**src/rtl/ldst_memport_pkg.sv**
```systemverilog
// Shared widths and FSM state encoding for the load/store data-memory port.
package ldst_memport_pkg;

  localparam int DATA_LEN    = 32;
  localparam int ADDR_LEN    = 32;
  localparam int SPECTAG_LEN = 5;
  localparam int RRF_SEL     = 6;

  typedef enum logic [0:0] {
    LDST_IDLE = 1'b0,
    LDST_READ = 1'b1
  } ldst_state_e;

endpackage

```
**src/rtl/ldst_memport_if.sv**
```systemverilog
// Load request/result, store-buffer, speculation and dmem signals of the memory port.
interface ldst_memport_if;
  import ldst_memport_pkg::*;

  logic                   prmiss;
  logic                   prsuccess;
  logic [SPECTAG_LEN-1:0] prtag;
  logic [SPECTAG_LEN-1:0] spectagfix;

  logic                   ld_req;
  logic                   ld_ready;
  logic [ADDR_LEN-1:0]    ld_addr;
  logic [RRF_SEL-1:0]     ld_rrftag;
  logic                   ld_specbit;
  logic [SPECTAG_LEN-1:0] ld_spectag;

  logic [ADDR_LEN-1:0]    sb_ldaddr;
  logic                   sb_hit;
  logic [DATA_LEN-1:0]    sb_lddata;
  logic                   memoccupy_ld;
  logic                   stretire;
  logic [ADDR_LEN-1:0]    retaddr;
  logic [DATA_LEN-1:0]    retdata;

  logic [ADDR_LEN-1:0]    dmem_addr;
  logic [DATA_LEN-1:0]    dmem_wdata;
  logic                   dmem_we;
  logic [DATA_LEN-1:0]    dmem_rdata;

  logic                   ld_res_valid;
  logic [DATA_LEN-1:0]    ld_res_data;
  logic [RRF_SEL-1:0]     ld_res_rrftag;

  modport slave (
    input  prmiss, prsuccess, prtag, spectagfix,
    input  ld_req, ld_addr, ld_rrftag, ld_specbit, ld_spectag,
    input  sb_hit, sb_lddata, stretire, retaddr, retdata, dmem_rdata,
    output ld_ready, sb_ldaddr, memoccupy_ld,
    output dmem_addr, dmem_wdata, dmem_we,
    output ld_res_valid, ld_res_data, ld_res_rrftag
  );

  modport master (
    output prmiss, prsuccess, prtag, spectagfix,
    output ld_req, ld_addr, ld_rrftag, ld_specbit, ld_spectag,
    output sb_hit, sb_lddata, stretire, retaddr, retdata, dmem_rdata,
    input  ld_ready, sb_ldaddr, memoccupy_ld,
    input  dmem_addr, dmem_wdata, dmem_we,
    input  ld_res_valid, ld_res_data, ld_res_rrftag
  );

endinterface

```
**src/rtl/spec_kill_chk.sv**
```systemverilog
// Decides whether a speculative entry dies on a mispredict; shared by the speculative queues.
module spec_kill_chk #(
  parameter int SPECTAG_LEN = 5
) (
  input  logic                   specbit,
  input  logic [SPECTAG_LEN-1:0] spectag,
  input  logic [SPECTAG_LEN-1:0] spectagfix,
  output logic                   kill
);

  assign kill = specbit & (|(spectagfix & spectag));

endmodule

```
**src/rtl/ldst_memport.sv**
```systemverilog
// Single-port dmem controller: arbitrates loads against store retirement, forwards
// store-buffer hits, and returns tagged load results with mispredict squashing.
module ldst_memport
  import ldst_memport_pkg::*;
#(
  parameter int DMEM_LAT = 1,
  parameter int LD_BURST = 8
) (
  input  logic          clk,
  input  logic          reset,
  ldst_memport_if.slave bus
);

  localparam int LAT_W = (DMEM_LAT > 1) ? $clog2(DMEM_LAT) : 1;
  localparam int BST_W = $clog2(LD_BURST + 1);
  localparam logic [LAT_W-1:0] LAT_LAST = LAT_W'(DMEM_LAT - 1);
  localparam logic [BST_W-1:0] BST_MAX  = BST_W'(LD_BURST);

  ldst_state_e            state_q, state_d;
  logic [LAT_W-1:0]       lat_cnt_q;
  logic [BST_W-1:0]       bst_cnt_q;

  logic [ADDR_LEN-1:0]    cap_addr_q;
  logic [RRF_SEL-1:0]     cap_rrftag_q;
  logic                   cap_specbit_q;
  logic [SPECTAG_LEN-1:0] cap_spectag_q;

  logic                   res_vld_p1;
  logic [DATA_LEN-1:0]    res_data_p1;
  logic [RRF_SEL-1:0]     res_rrftag_p1;
  logic                   res_specbit_p1;
  logic [SPECTAG_LEN-1:0] res_spectag_p1;

  logic force_st, accept, accept_hit, accept_miss, read_last;
  logic cap_kill, res_kill, cap_drop, prs_ld, prs_cap;

  spec_kill_chk #(.SPECTAG_LEN(SPECTAG_LEN)) u_cap_kill (
    .specbit    (cap_specbit_q),
    .spectag    (cap_spectag_q),
    .spectagfix (bus.spectagfix),
    .kill       (cap_kill)
  );

  spec_kill_chk #(.SPECTAG_LEN(SPECTAG_LEN)) u_res_kill (
    .specbit    (res_specbit_p1),
    .spectag    (res_spectag_p1),
    .spectagfix (bus.spectagfix),
    .kill       (res_kill)
  );

  // A resolved-correct branch only counts when no mispredict arrives with it.
  assign prs_ld    = bus.prsuccess & ~bus.prmiss & (bus.ld_spectag == bus.prtag);
  assign prs_cap   = bus.prsuccess & ~bus.prmiss & (cap_spectag_q == bus.prtag);
  assign cap_drop  = bus.prmiss & cap_kill;
  assign read_last = (state_q == LDST_READ) && (lat_cnt_q == LAT_LAST);

  always_ff @(posedge clk) begin
    if (reset) begin
      state_q <= LDST_IDLE;
    end else begin
      state_q <= state_d;
    end
  end

  always_comb begin
    state_d = state_q;
    case (state_q)
      LDST_IDLE: if (accept_miss)           state_d = LDST_READ;
      LDST_READ: if (cap_drop || read_last) state_d = LDST_IDLE;
      default:                              state_d = LDST_IDLE;
    endcase
  end

  always_comb begin
    force_st         = (state_q == LDST_IDLE) && (bst_cnt_q == BST_MAX);
    bus.ld_ready     = (state_q == LDST_IDLE) & ~bus.prmiss & ~force_st;
    accept           = bus.ld_req & bus.ld_ready;
    accept_hit       = accept & bus.sb_hit;
    accept_miss      = accept & ~bus.sb_hit;
    bus.memoccupy_ld = accept_miss | (state_q == LDST_READ);
    bus.sb_ldaddr    = bus.ld_addr;
    bus.dmem_we      = bus.stretire;
    bus.dmem_wdata   = bus.retdata;
    if (bus.stretire) begin
      bus.dmem_addr = bus.retaddr;
    end else if (state_q == LDST_READ) begin
      bus.dmem_addr = cap_addr_q;
    end else begin
      bus.dmem_addr = bus.ld_addr;
    end
    bus.ld_res_valid  = res_vld_p1 & ~(bus.prmiss & res_kill);
    bus.ld_res_data   = res_data_p1;
    bus.ld_res_rrftag = res_rrftag_p1;
  end

  always_ff @(posedge clk) begin
    if (accept_miss) begin
      cap_addr_q    <= bus.ld_addr;
      cap_rrftag_q  <= bus.ld_rrftag;
      cap_spectag_q <= bus.ld_spectag;
    end
    // p1: result register, presented the cycle after the data is known
    if (accept_hit) begin
      res_data_p1    <= bus.sb_lddata;
      res_rrftag_p1  <= bus.ld_rrftag;
      res_spectag_p1 <= bus.ld_spectag;
    end else if (read_last) begin
      res_data_p1    <= bus.dmem_rdata;
      res_rrftag_p1  <= cap_rrftag_q;
      res_spectag_p1 <= cap_spectag_q;
    end
    if (reset) begin
      lat_cnt_q      <= '0;
      bst_cnt_q      <= '0;
      cap_specbit_q  <= 1'b0;
      res_vld_p1     <= 1'b0;
      res_specbit_p1 <= 1'b0;
    end else begin
      res_vld_p1 <= 1'b0;
      if (accept_miss) begin
        lat_cnt_q <= '0;
      end else if (state_q == LDST_READ) begin
        lat_cnt_q <= lat_cnt_q + LAT_W'(1);
      end
      if (accept_miss) begin
        bst_cnt_q <= bst_cnt_q + BST_W'(1);
      end else if (state_q == LDST_IDLE) begin
        bst_cnt_q <= '0;
      end
      if (accept_miss) begin
        cap_specbit_q <= bus.ld_specbit & ~prs_ld;
      end else if (prs_cap) begin
        cap_specbit_q <= 1'b0;
      end
      if (accept_hit) begin
        res_vld_p1     <= 1'b1;
        res_specbit_p1 <= bus.ld_specbit & ~prs_ld;
      end else if (read_last && !cap_drop) begin
        res_vld_p1     <= 1'b1;
        res_specbit_p1 <= cap_specbit_q & ~prs_cap;
      end
    end
  end

  // The store buffer must hold off retirement while dmem is reserved for a load.
  always_ff @(posedge clk) begin
    if (!reset) begin
      assert (!(bus.stretire && bus.memoccupy_ld));
    end
  end

endmodule

```
**src/flat_wrapper.sv**
```systemverilog
// flat-port wrapper written by rule: the top's interface ports become plain ports
module ldst_memport_flat import ldst_memport_pkg::*;
#(
  parameter int DMEM_LAT = 1,
  parameter int LD_BURST = 8
)
  (clk, reset, bus_prmiss, bus_prsuccess, bus_prtag, bus_spectagfix, bus_ld_req, bus_ld_addr, bus_ld_rrftag, bus_ld_specbit, bus_ld_spectag, bus_sb_hit, bus_sb_lddata, bus_stretire, bus_retaddr, bus_retdata, bus_dmem_rdata, bus_ld_ready, bus_sb_ldaddr, bus_memoccupy_ld, bus_dmem_addr, bus_dmem_wdata, bus_dmem_we, bus_ld_res_valid, bus_ld_res_data, bus_ld_res_rrftag);
  ldst_memport_if bus_i ();
  input  logic clk;
  input  logic reset;
  input wire logic [$bits(bus_i.prmiss)-1:0] bus_prmiss;
  input wire logic [$bits(bus_i.prsuccess)-1:0] bus_prsuccess;
  input wire logic [$bits(bus_i.prtag)-1:0] bus_prtag;
  input wire logic [$bits(bus_i.spectagfix)-1:0] bus_spectagfix;
  input wire logic [$bits(bus_i.ld_req)-1:0] bus_ld_req;
  input wire logic [$bits(bus_i.ld_addr)-1:0] bus_ld_addr;
  input wire logic [$bits(bus_i.ld_rrftag)-1:0] bus_ld_rrftag;
  input wire logic [$bits(bus_i.ld_specbit)-1:0] bus_ld_specbit;
  input wire logic [$bits(bus_i.ld_spectag)-1:0] bus_ld_spectag;
  input wire logic [$bits(bus_i.sb_hit)-1:0] bus_sb_hit;
  input wire logic [$bits(bus_i.sb_lddata)-1:0] bus_sb_lddata;
  input wire logic [$bits(bus_i.stretire)-1:0] bus_stretire;
  input wire logic [$bits(bus_i.retaddr)-1:0] bus_retaddr;
  input wire logic [$bits(bus_i.retdata)-1:0] bus_retdata;
  input wire logic [$bits(bus_i.dmem_rdata)-1:0] bus_dmem_rdata;
  output wire logic [$bits(bus_i.ld_ready)-1:0] bus_ld_ready;
  output wire logic [$bits(bus_i.sb_ldaddr)-1:0] bus_sb_ldaddr;
  output wire logic [$bits(bus_i.memoccupy_ld)-1:0] bus_memoccupy_ld;
  output wire logic [$bits(bus_i.dmem_addr)-1:0] bus_dmem_addr;
  output wire logic [$bits(bus_i.dmem_wdata)-1:0] bus_dmem_wdata;
  output wire logic [$bits(bus_i.dmem_we)-1:0] bus_dmem_we;
  output wire logic [$bits(bus_i.ld_res_valid)-1:0] bus_ld_res_valid;
  output wire logic [$bits(bus_i.ld_res_data)-1:0] bus_ld_res_data;
  output wire logic [$bits(bus_i.ld_res_rrftag)-1:0] bus_ld_res_rrftag;
  assign bus_i.prmiss = bus_prmiss;
  assign bus_i.prsuccess = bus_prsuccess;
  assign bus_i.prtag = bus_prtag;
  assign bus_i.spectagfix = bus_spectagfix;
  assign bus_i.ld_req = bus_ld_req;
  assign bus_i.ld_addr = bus_ld_addr;
  assign bus_i.ld_rrftag = bus_ld_rrftag;
  assign bus_i.ld_specbit = bus_ld_specbit;
  assign bus_i.ld_spectag = bus_ld_spectag;
  assign bus_i.sb_hit = bus_sb_hit;
  assign bus_i.sb_lddata = bus_sb_lddata;
  assign bus_i.stretire = bus_stretire;
  assign bus_i.retaddr = bus_retaddr;
  assign bus_i.retdata = bus_retdata;
  assign bus_i.dmem_rdata = bus_dmem_rdata;
  assign bus_ld_ready = bus_i.ld_ready;
  assign bus_sb_ldaddr = bus_i.sb_ldaddr;
  assign bus_memoccupy_ld = bus_i.memoccupy_ld;
  assign bus_dmem_addr = bus_i.dmem_addr;
  assign bus_dmem_wdata = bus_i.dmem_wdata;
  assign bus_dmem_we = bus_i.dmem_we;
  assign bus_ld_res_valid = bus_i.ld_res_valid;
  assign bus_ld_res_data = bus_i.ld_res_data;
  assign bus_ld_res_rrftag = bus_i.ld_res_rrftag;
  ldst_memport #(.DMEM_LAT(DMEM_LAT), .LD_BURST(LD_BURST)) u_core (.clk(clk), .reset(reset), .bus(bus_i));
endmodule
```
**config.mk**
```make
export PLATFORM = asap7
export DESIGN_NAME = ldst_memport_flat
export DESIGN_NICKNAME = d
export VERILOG_FILES = /design/src/rtl/ldst_memport_pkg.sv /design/src/rtl/ldst_memport_if.sv /design/src/rtl/spec_kill_chk.sv /design/src/rtl/ldst_memport.sv /design/src/flat_wrapper.sv
export SDC_FILE = /design/constraint.sdc
export NUM_CORES = 1
export LEC_CHECK = 0
export BUFFER_PORTS_ARGS = -buffer_cell BUFx2_ASAP7_75t_R
export CAP_MARGIN = 20
export CORE_UTILIZATION = 51
export CORNER = TC
export DETAILED_ROUTE_END_ITERATION = 7
export GPL_ROUTABILITY_DRIVEN = 0
export PLACE_DENSITY = 0.85
export SETUP_SLACK_MARGIN = 15.0
export SYNTH_ARGS = -nofsm -noshare
export SYNTH_HDL_FRONTEND = slang
export SYNTH_SLANG_ARGS = --single-unit
```
**constraint.sdc**
```tcl
# times in ps, capacitances in fF
create_clock -name clk -period 432 [get_ports clk]
set_clock_uncertainty 10 [all_clocks]
set_input_delay 21.6 -clock clk [delete_from_list [all_inputs] [get_ports clk]]
set_output_delay 21.6 -clock clk [all_outputs]
set_load 2 [all_outputs]
```
# After elaboration in Yosys (flattened, before gate mapping)
# Cells that the tools add are included.
[word_totals]
ff_bits = 95
in_bits = 189
[classes]
addsub = 2
eq_ne = 4
muxes = 19
bitwise_logic = 26
n_reduce_logical = 11
[op_table]
columns = ["operator", "n"]
rows = [
  ["32-bit two-way mux", 4],
  ["1-bit bitwise AND", 15],
  ["6-bit two-way mux", 2],
  ["5-bit bitwise AND", 2],
  ["5-bit == test", 2],
  ["5-bit two-way mux", 2],
  ["5-bit OR reduction", 2],
  ["1-bit two-way mux", 8],
  ["4-bit two-way mux", 2],
  ["1-bit NOT", 8],
  ["2-bit nonzero test", 3],
  ["4-bit by 1-bit adder with 4-bit output (second input constant)", 1],
  ["4-bit == test (second input constant)", 1],
  ["1-bit logical AND", 3],
  ["2-bit != test (second input constant)", 1],
  ["1-bit one-hot mux with 2 select lines", 1],
  ["2-bit OR reduction", 1],
  ["1-bit adder (second input constant)", 1],
  ["1-bit logical NOT", 1],
  ["1-bit logical OR", 1],
  ["1-bit bitwise OR", 1],
]

# Logic depth before layout (Yosys ltp)
# Gate-level depths: netlist of the first run.
[depth]
ltp_word = 8
ltp_mapped = 8
ltp_nobuf = 5

# By module
# Synthesis of the first run repeated with hierarchy kept, for this count alone.
[unflattened]
cells_unflattened = 694
area_unflattened_um2 = 80.088
[by_module_without_submodules]
columns = ["mod", "n_inst", "cells_each", "area_per_inst_um2"]
rows = [
  ["ldst_memport", 1, 688, 79.271],
  ["spec_kill_chk", 2, 3, 0.408],
]

# Worst setup path before layout of the first run
# Ideal clock, no wire load.
[synth_path]
kind = "flip-flop to flip-flop"
from = "register u_core.bst_cnt_q[0]"
to = "register u_core.res_rrftag_p1[0], in the netlist u_core.bus.ld_res_rrftag[0]"
arrival_ps = 225.5
t_required_ps = 401.7
slack_ps = 176.3
stages_incl_launch_ff = 7
n_path_buf = 1
synth_period_minus_slack_ps = 255.7
path_cell_list = "DFFHQNx1 > INVx1 > OR4x2 > NAND2x2 > AND2x2 > BUFx6f > AO221x2"
[synth_between]
elab_chain_len = 7
[synth_rtl]
columns = ["element", "line_no", "rtl"]
rows = [
  ["start: declaration", "ldst_memport.sv:21", "logic [BST_W-1:0] bst_cnt_q;"],
  ["start signal: assignment", "ldst_memport.sv:126", "bst_cnt_q <= bst_cnt_q + BST_W'(1);"],
  ["4-bit == test *", "ldst_memport.sv:75", "force_st = (state_q == LDST_IDLE) && (bst_cnt_q == BST_MAX);"],
  ["1-bit logical AND *", "ldst_memport.sv:75", ""],
  ["1-bit NOT *", "ldst_memport.sv:76", "bus.ld_ready = (state_q == LDST_IDLE) & ~bus.prmiss & ~force_st;"],
  ["1-bit bitwise AND *", "ldst_memport.sv:76", ""],
  ["1-bit bitwise AND *", "ldst_memport.sv:77", "accept = bus.ld_req & bus.ld_ready;"],
  ["1-bit bitwise AND *", "ldst_memport.sv:78", "accept_hit = accept & bus.sb_hit;"],
  ["6-bit two-way mux or 2-bit nonzero test (tied branches)", "n/a", ""],
  ["end signal: assignment", "ldst_memport.sv:105", "res_rrftag_p1 <= bus.ld_rrftag;"],
  ["end signal: assignment", "ldst_memport.sv:109", "res_rrftag_p1 <= cap_rrftag_q;"],
  ["end: declaration", "ldst_memport.sv:30", "logic [RRF_SEL-1:0] res_rrftag_p1;"],
]
# Every way passes the cells marked *; elsewhere a longest branch is shown, timed or not.
# A chain may end at the register's enable or synchronous reset.

# Final worst setup path of the first run
[layout_path]
from = "register u_core.state_q"
to = "output bus_memoccupy_ld"
[layout_between]
elab_chain_len = 7
[layout_rtl]
columns = ["element", "line_no", "rtl"]
rows = [
  ["start: declaration", "ldst_memport.sv:19", "ldst_state_e state_q, state_d;"],
  ["start signal: assignment", "ldst_memport.sv:61", "state_q <= state_d;"],
  ["1-bit NOT", "ldst_memport.sv:75, ldst_memport.sv:76", ""],
  ["1-bit logical AND", "ldst_memport.sv:75", ""],
  ["1-bit NOT", "ldst_memport.sv:76", ""],
  ["1-bit bitwise AND", "ldst_memport.sv:76", ""],
  ["1-bit bitwise AND", "ldst_memport.sv:77", ""],
  ["1-bit bitwise AND", "ldst_memport.sv:79", "accept_miss = accept & ~bus.sb_hit;"],
  ["1-bit bitwise OR *", "ldst_memport.sv:80", "bus.memoccupy_ld = accept_miss | (state_q == LDST_READ);"],
  ["end: declaration", "flat_wrapper.sv:28", "output wire logic [$bits(bus_i.memoccupy_ld)-1:0] bus_memoccupy_ld;"],
]
# Marks and branches as above.

==> results of run 1 <==
## through the flow
step	utilization	worst slack [ps]	cells	power, mW	hold slack, ps
after floorplan	-	176.3	691	0.6198	22.44
after global placement	0.6069	83.14	944	0.6902	33.24
after detailed placement	0.6069	77.08	944	0.6927	33.24
after CTS	0.7127	22.69	1154	0.9093	-33.17
after global routing	0.7307	16.49	1192	0.9505	0.09837
final	0.7307	28.89	1192	0.9245	0.9479
## layout by cell type, fill, tap and decap left out, types with 9 or more instances in the layout
cell	synthesis	layout
AND2x2	39	39
BUFx2	95	493
INVx1	62	62
AO21x1	40	40
DFFHQNx1	95	94
OA21x2	109	109
OR2x2	33	33
BUFx4	0	9
AND3x1	35	35
NOR2x1	42	42
NAND2x1	49	49
OR3x1	32	32
## path summary, 6_finish.rpt
check | from | to | slack, ps | depth (start not counted)
max | u_core.state_q | bus_memoccupy_ld | 29 | 5
min | reset | u_core.res_vld_p1 | 0.9 | 5
max reg2reg | u_core.state_q | u_core.bus.ld_res_data[19] | 77 | 5
min reg2reg | u_core.res_spectag_p1[4] | u_core.res_spectag_p1[4] | 55 | 2
## state kept, by name (all words and copies together), names as in the netlist
register                  flops
u_core.state_q                1
u_core.cap_addr_q            32
u_core.bst_cnt_q              4
u_core.bus.ld_res_rrftag      6
u_core.cap_rrftag_q           6
u_core.res_specbit_p1         1
u_core.res_vld_p1             1
u_core.bus.ld_res_data       32
u_core.lat_cnt_q              1
u_core.res_spectag_p1         5
u_core.cap_spectag_q          5
u_core.cap_specbit_q          1
## what timing repair did
item / CTS / global route
setup buffers: 1 / 0
setup endpoints to repair: 1 / 1
pin swaps: 0 / 0
hold buffers: 193 / 38
resized for setup: 1 / 1
endpoints found under the hold margin: 95 / 31
## power by group through the flow
stage	Combinational, mW	Sequential, mW	Clock, mW
final	0.378	0.377	0.169
after global routing	0.392	0.380	0.178
after CTS	0.363	0.376	0.170
after detailed placement	0.305	0.388	0
after global placement	0.303	0.387	0
after floorplan	0.236	0.384	0
## cells by family (layout without fill, tap and decap cells)
family | Yosys count | count (layout)
simple gates | 241 | 241
compound gates | 176 | 176
buf+inv | 173 | 582
flops | 95 | 95
xor+xnor | 6 | 6
## cell type report
class	instances	area, um2	share of cell area
Clock buffer	12	1.589	0.01404
Clock inverter	4	0.5978	0.005281
Multi-Input combinational cell	423	40.94	0.3617
Timing Repair Buffer	502	36.84	0.3255
Tap cell	92	2.683	0.02370
Sequential cell	95	27.72	0.2448
Inverter	64	2.829	0.02499
## worst reg2reg max path, stage delays in order (launching register included)
cell,delay [ps]
DFFHQNx2,95
AND4x2,63
AND2x2,82
OR2x2,55
OA21x2,23
BUFx2,18
## routing by layer
layer	share of wire	wire, um
M2	0.33	731
M3	0.48	1079
M4	0.12	273
M5	0.071	160
M6	0.00089	2
M7	0	0
==> impl_metrics.env, run 1 <==
export IMPL_outcome="completed"
export IMPL_synth_seq_cells=95
export IMPL_syn_area_per_cell_um2=0.1157
export IMPL_synth_cell_type_count=36
export IMPL_die_h_um=14.52
export IMPL_drive_above_1_share=0.6636
export IMPL_critPathBufInv=3
export IMPL_path_clk_slew_ps=33
export IMPL_synth_top_flop_cell="DFFHQNx1"
export IMPL_synth_area_leader_cell="DFFHQNx1"
export IMPL_fp_coreArea_um2=154.9
export IMPL_post_route_period_util=0.9331
export IMPL_htreeDepth=3
export IMPL_cp_start_kind="register"
export IMPL_cts_sinks=95
export IMPL_p_leak_nw=97.29
export IMPL_slew_viol_final=0
export IMPL_hpwl_um=1366
export IMPL_powerDensity_nw_per_um2=8167
export IMPL_final_area_um2=113.2
export IMPL_areaGrowthSynthToFinish_pct=41.60
export IMPL_ios=327
export IMPL_relSlewSlack=0.4687
export IMPL_netlist_area_leader_share=0.3465
export IMPL_io_buffers=262
export IMPL_cpPeakStageDelay_ps=95
export IMPL_path_delay_family="buffers and inverters"
export IMPL_cts_buffers=9
export IMPL_syn_inst=691
export IMPL_pwr_share_comb=0.409
export IMPL_setup_viol=0
export IMPL_rsz0062_at_grt="no"
export IMPL_grt_ovfl_total=0
export IMPL_die_width_um=14.52
export IMPL_cts_tree="built"
export IMPL_n_antenna_cell=0
export IMPL_synth_warnings=1
export IMPL_place_area_um2=94.03
export IMPL_path_max_fanout=54
export IMPL_avgViaCountPerCell=6.497
export IMPL_top_usage_layer="M3"
export IMPL_final_setup_tns_ps=0
export IMPL_vias=7744
export IMPL_hold_viol=0
export IMPL_period_needed_ps=403.1
export IMPL_clockPowerShare=0.183
export IMPL_final_nets=1284
export IMPL_synth_comb_area_leader="simple AND/OR/NAND/NOR gates"
export IMPL_first_global_vias=7453
export IMPL_synth_nets=880
export IMPL_end_kind="output port"
export IMPL_gr_usage_all_layers=0.1237
export IMPL_hold_path_class="in2reg"
export IMPL_synth_area_leaders="DFFHQNx1, OA21x2, BUFx2"
export IMPL_finalWirelength_um=2247
export IMPL_swShare=0.2982
export IMPL_synth_fa_ha_area_frac=0
export IMPL_crit_chain="INVx2 -> OR5x1 -> BUFx4f -> NAND2x1 -> BUFx2"
export IMPL_grt_max_degree=55
export IMPL_ant_nets=0
export IMPL_synth_xor_xnor_area_share=0.01204
export IMPL_grt_pass1_wl_um=3382
export IMPL_num_rows=46
export IMPL_synth_most_common_cell="OA21x2"
export IMPL_drt_iter0_markers=171
export IMPL_power_frac_seq=0.408
export IMPL_nFillCells=673
export IMPL_cts_root_buf="BUFx4"
export IMPL_arrival_ps=372
export IMPL_fmax_ghz=2.481
export IMPL_ys_seq_area_frac=0.3465
export IMPL_insertion_delay_ps=68
export IMPL_async_flop_share=0
export IMPL_synthSimpleGateAreaFrac=0.2679
export IMPL_syn_area_um2=79.94
export IMPL_netlist_top_cells_count="OA21x2, BUFx2, DFFHQNx1"
export IMPL_intPower_uw=648.7
export IMPL_cp_slowest_cell="DFFHQNx2"
export IMPL_grtUsagem3=0.2484
export IMPL_worst_pin_slew_ps=170.0
export IMPL_drc=0
export IMPL_synth_compound_area_frac=0.2322
export IMPL_cap_violations=0
export IMPL_use_m2=0.2441
export IMPL_clockBufferDepth=2
export IMPL_die_area_um2=210.8
export IMPL_required_ps=400
export IMPL_wl_per_cell_um=1.885
export IMPL_initial_utilization=0.5160
export IMPL_critical_path_class="reg2out"
export IMPL_gr_usage_m4=0.04659
export IMPL_peakVddDrop_mv=2.540
export IMPL_drtPass1Iterations=4
export IMPL_switching_power_uw=275.7
Power figures use the tool's default switching activity.
==> run 2, diff against run 1 <==
--- a/config.mk
+++ b/config.mk
@@ -11,8 +11,10 @@
 export CORNER = TC
 export DETAILED_ROUTE_END_ITERATION = 7
 export GPL_ROUTABILITY_DRIVEN = 0
-export PLACE_DENSITY = 0.85
+export PLACE_DENSITY = 0.95
 export SETUP_SLACK_MARGIN = 15.0
 export SYNTH_ARGS = -nofsm -noshare
 export SYNTH_HDL_FRONTEND = slang
+export SYNTH_HIERARCHICAL = 1
+export SYNTH_MINIMUM_KEEP_SIZE = 0
 export SYNTH_SLANG_ARGS = --single-unit
==> impl_metrics.env, run 2 <==
export IMPL_rr_endpoint="u_core/lat_cnt_q"
export IMPL_drtPass1Iterations=4
export IMPL_crit_chain="BUFx4 -> AND2x2 -> OR3x1 -> OA21x2 -> BUFx2"
export IMPL_cts_root_buf="BUFx4"
export IMPL_critical_path_class="reg2out"
export IMPL_holdCritStartpoint="bus_dmem_rdata[13]"
export IMPL_ios=327
export IMPL_avgViaCountPerCell=6.639
export IMPL_path_clk_slew_ps=27
export IMPL_syn_area_per_cell_um2=0.1154
export IMPL_n_antenna_cell=0
export IMPL_relSlewSlack=0.5183
export IMPL_drc=0
export IMPL_rr_startpoint="u_core/bst_cnt_q[0]"
export IMPL_cpPeakStageDelay_ps=86
export IMPL_final_setup_tns_ps=0
export IMPL_power_uw=916.6
export IMPL_cp_start_kind="register"
export IMPL_drive_above_1_share=0.6208
export IMPL_cts_tree="built"
export IMPL_insertion_delay_ps=65
export IMPL_ant_nets=0
export IMPL_fmax_ghz=2.448
export IMPL_r2r_slack_ps=82
export IMPL_ff2ff_path_depth=6
export IMPL_period_needed_ps=408.5
export IMPL_num_rows=46
export IMPL_setup_viol=0
export IMPL_initial_utilization=0.5169
export IMPL_final_common_cell="BUFx2"
export IMPL_synth_seq_cells=95
export IMPL_arrival_ps=377
export IMPL_cap_violations=0
export IMPL_die_width_um=14.53
export IMPL_path_max_fanout=64
export IMPL_die_h_um=14.53
export IMPL_hold_path_class="in2reg"
export IMPL_synth_most_common_cell="DFFHQNx1"
export IMPL_drt_iter0_markers=176
export IMPL_final_cell_mix="BUFx2, DFFHQNx1, NOR2x1"
export IMPL_async_flop_share=0
export IMPL_rsz0062_at_grt="no"
export IMPL_synth_area_leader_cell="DFFHQNx1"
export IMPL_wl_per_cell_um=2.016
export IMPL_first_global_vias=7645
export IMPL_end_kind="output port"
export IMPL_cp_slowest_cell="DFFHQNx2"
export IMPL_hold_path_endpoint="u_core/bus.ld_res_data[13]"
export IMPL_synth_warnings=35
export IMPL_netlist_top_cells_count="DFFHQNx1, BUFx2, NOR2x1"
export IMPL_die_area_um2=211.2
export IMPL_synth_area_leaders="DFFHQNx1, OA21x2, NOR2x1"
export IMPL_vias=7808
export IMPL_outcome="completed"
export IMPL_p_leak_nw=94.58
export IMPL_post_route_period_util=0.9456
export IMPL_synth_top_flop_cell="DFFHQNx1"
export IMPL_powerDensity_nw_per_um2=8231
export IMPL_io_buffers=262
export IMPL_areaGrowthSynthToFinish_pct=39.05
export IMPL_min_path_cells=4
export IMPL_hold_viol=0
export IMPL_synth_cell_type_count=31
export IMPL_synth_nets=883
export IMPL_grt_ovfl_total=0
export IMPL_netlist_area_leader_share=0.3459
export IMPL_hpwl_um=1456
export IMPL_fp_coreArea_um2=154.9
export IMPL_finalWirelength_um=2371
export IMPL_required_ps=400
export IMPL_cts_sinks=95
export IMPL_slew_viol_final=0
export IMPL_postCtsSetupRepairBufs=0
export IMPL_syn_inst=694
export IMPL_worst_pin_slew_ps=154.2
export IMPL_grt_pass1_wl_um=3553
export IMPL_clockBufferDepth=2
export IMPL_grt_max_degree=65
export IMPL_cts_buffers=9
export IMPL_final_nets=1268
export IMPL_syn_area_um2=80.09
export IMPL_ys_seq_area_frac=0.3459
export IMPL_peakVddDrop_mv=2.973
export IMPL_htreeDepth=3
export IMPL_gr_usage_all_layers=0.1306
==> run 2: cell types whose count changed after synthesis, moves of 13 or more <==
cell     before  now
AND3x1       35   48
NAND2x1      49    4
NOR2x1       42   81
OR3x1        32   66
AND2x2       39   67
OR2x2        33    1
OA21x2      109   73
==> run 2: cells by family after synthesis <==
kind of cell,count (synthesis),share of synthesized area
AOI/OAI and AO/OA,137,0.1784
buffers and inverters,172,0.1444
and+or+nand+nor,279,0.3093
DFF,95,0.3459
xor gates and xnor gates,11,0.02203
==> run 2: area by class of cell <==
| type | count | area [um2] |
|---|---|---|
| clock inverter | 1 | 0.07290 |
| clock buffer | 15 | 1.793 |
| multi-input combinational | 427 | 40.82 |
| fill | 643 | 43.57 |
| inverter | 63 | 2.799 |
| tap | 92 | 2.683 |
| timing repair buffer | 483 | 35.47 |
| sequential | 95 | 27.72 |
==> run 2: worst max path at each step <==
stage                              startpoint                     end  slack [ps]  depth (start not counted)
after floorplan           u_core/bst_cnt_q[0]    u_core/cap_specbit_q         178                          6
after global placement    u_core/bst_cnt_q[0]        u_core/lat_cnt_q         108                          6
after detailed placement  u_core/bst_cnt_q[0]  u_core/cap_rrftag_q[2]         103                          6
after CTS                      u_core/state_q       bus_dmem_addr[31]          30                          5
after global routing           u_core/state_q       bus_dmem_addr[26]          14                          5
final                          u_core/state_q       bus_dmem_addr[26]          23                          5
==> run 2: what timing repair did <==
action                                  4_1_cts  5_1_grt
hold buffers                                195       17
hold endpoints to repair                     93       17
endpoints found under the setup margin        0       12
resized for setup                             0        1
==> run 2: power by group <==
part	switching (mW)	internal [mW]	leakage, nW
registers	0.0315	0.349	21.8
clock network	0.0856	0.0762	2.34
logic	0.153	0.221	70.5
==> run 2: metal layers <==
| metal | wire, um | GRT usage | part of all wire | up-vias |
|---|---|---|---|---|
| M6 | 2 | 0.002442 | 0.00084 | 0 |
| M7 | 0 | 0 | 0 | - |
| M4 | 262 | 0.04469 | 0.11 | 235 |
| M5 | 181 | 0.05442 | 0.076 | 16 |
| M2 | 701 | 0.2426 | 0.30 | 3897 |
| M3 | 1224 | 0.2888 | 0.52 | 674 |
| M1 | - | - | - | 2986 |
==> run 2: stage by stage <==
step	hold WS, ps	instances	utilization	cell area (um2)	worst slack (ps)
4_1_cts	-25.73	1159	0.7107	110.1	29.80
6_report	4.370	1176	0.7188	111.4	23.49
3_5_place_dp	33.24	948	0.6069	94.03	103.2
3_3_place_gp	33.24	948	0.6069	94.03	107.7
2_1_floorplan	8.809	694	-	80.09	178.3
5_1_grt	-0.8993	1176	0.7188	111.4	13.85
==> run 2: critical path: cells and delay by family, from the launching register on <==
| kind | cells | cell delay [ps] |
|---|---|---|
| AO/OA/AOI/OAI | 1 | 21 |
| buffers and inverters | 2 | 101 |
| flip-flops | 1 | 86 |
| AND/OR/NAND/NOR | 2 | 82 |
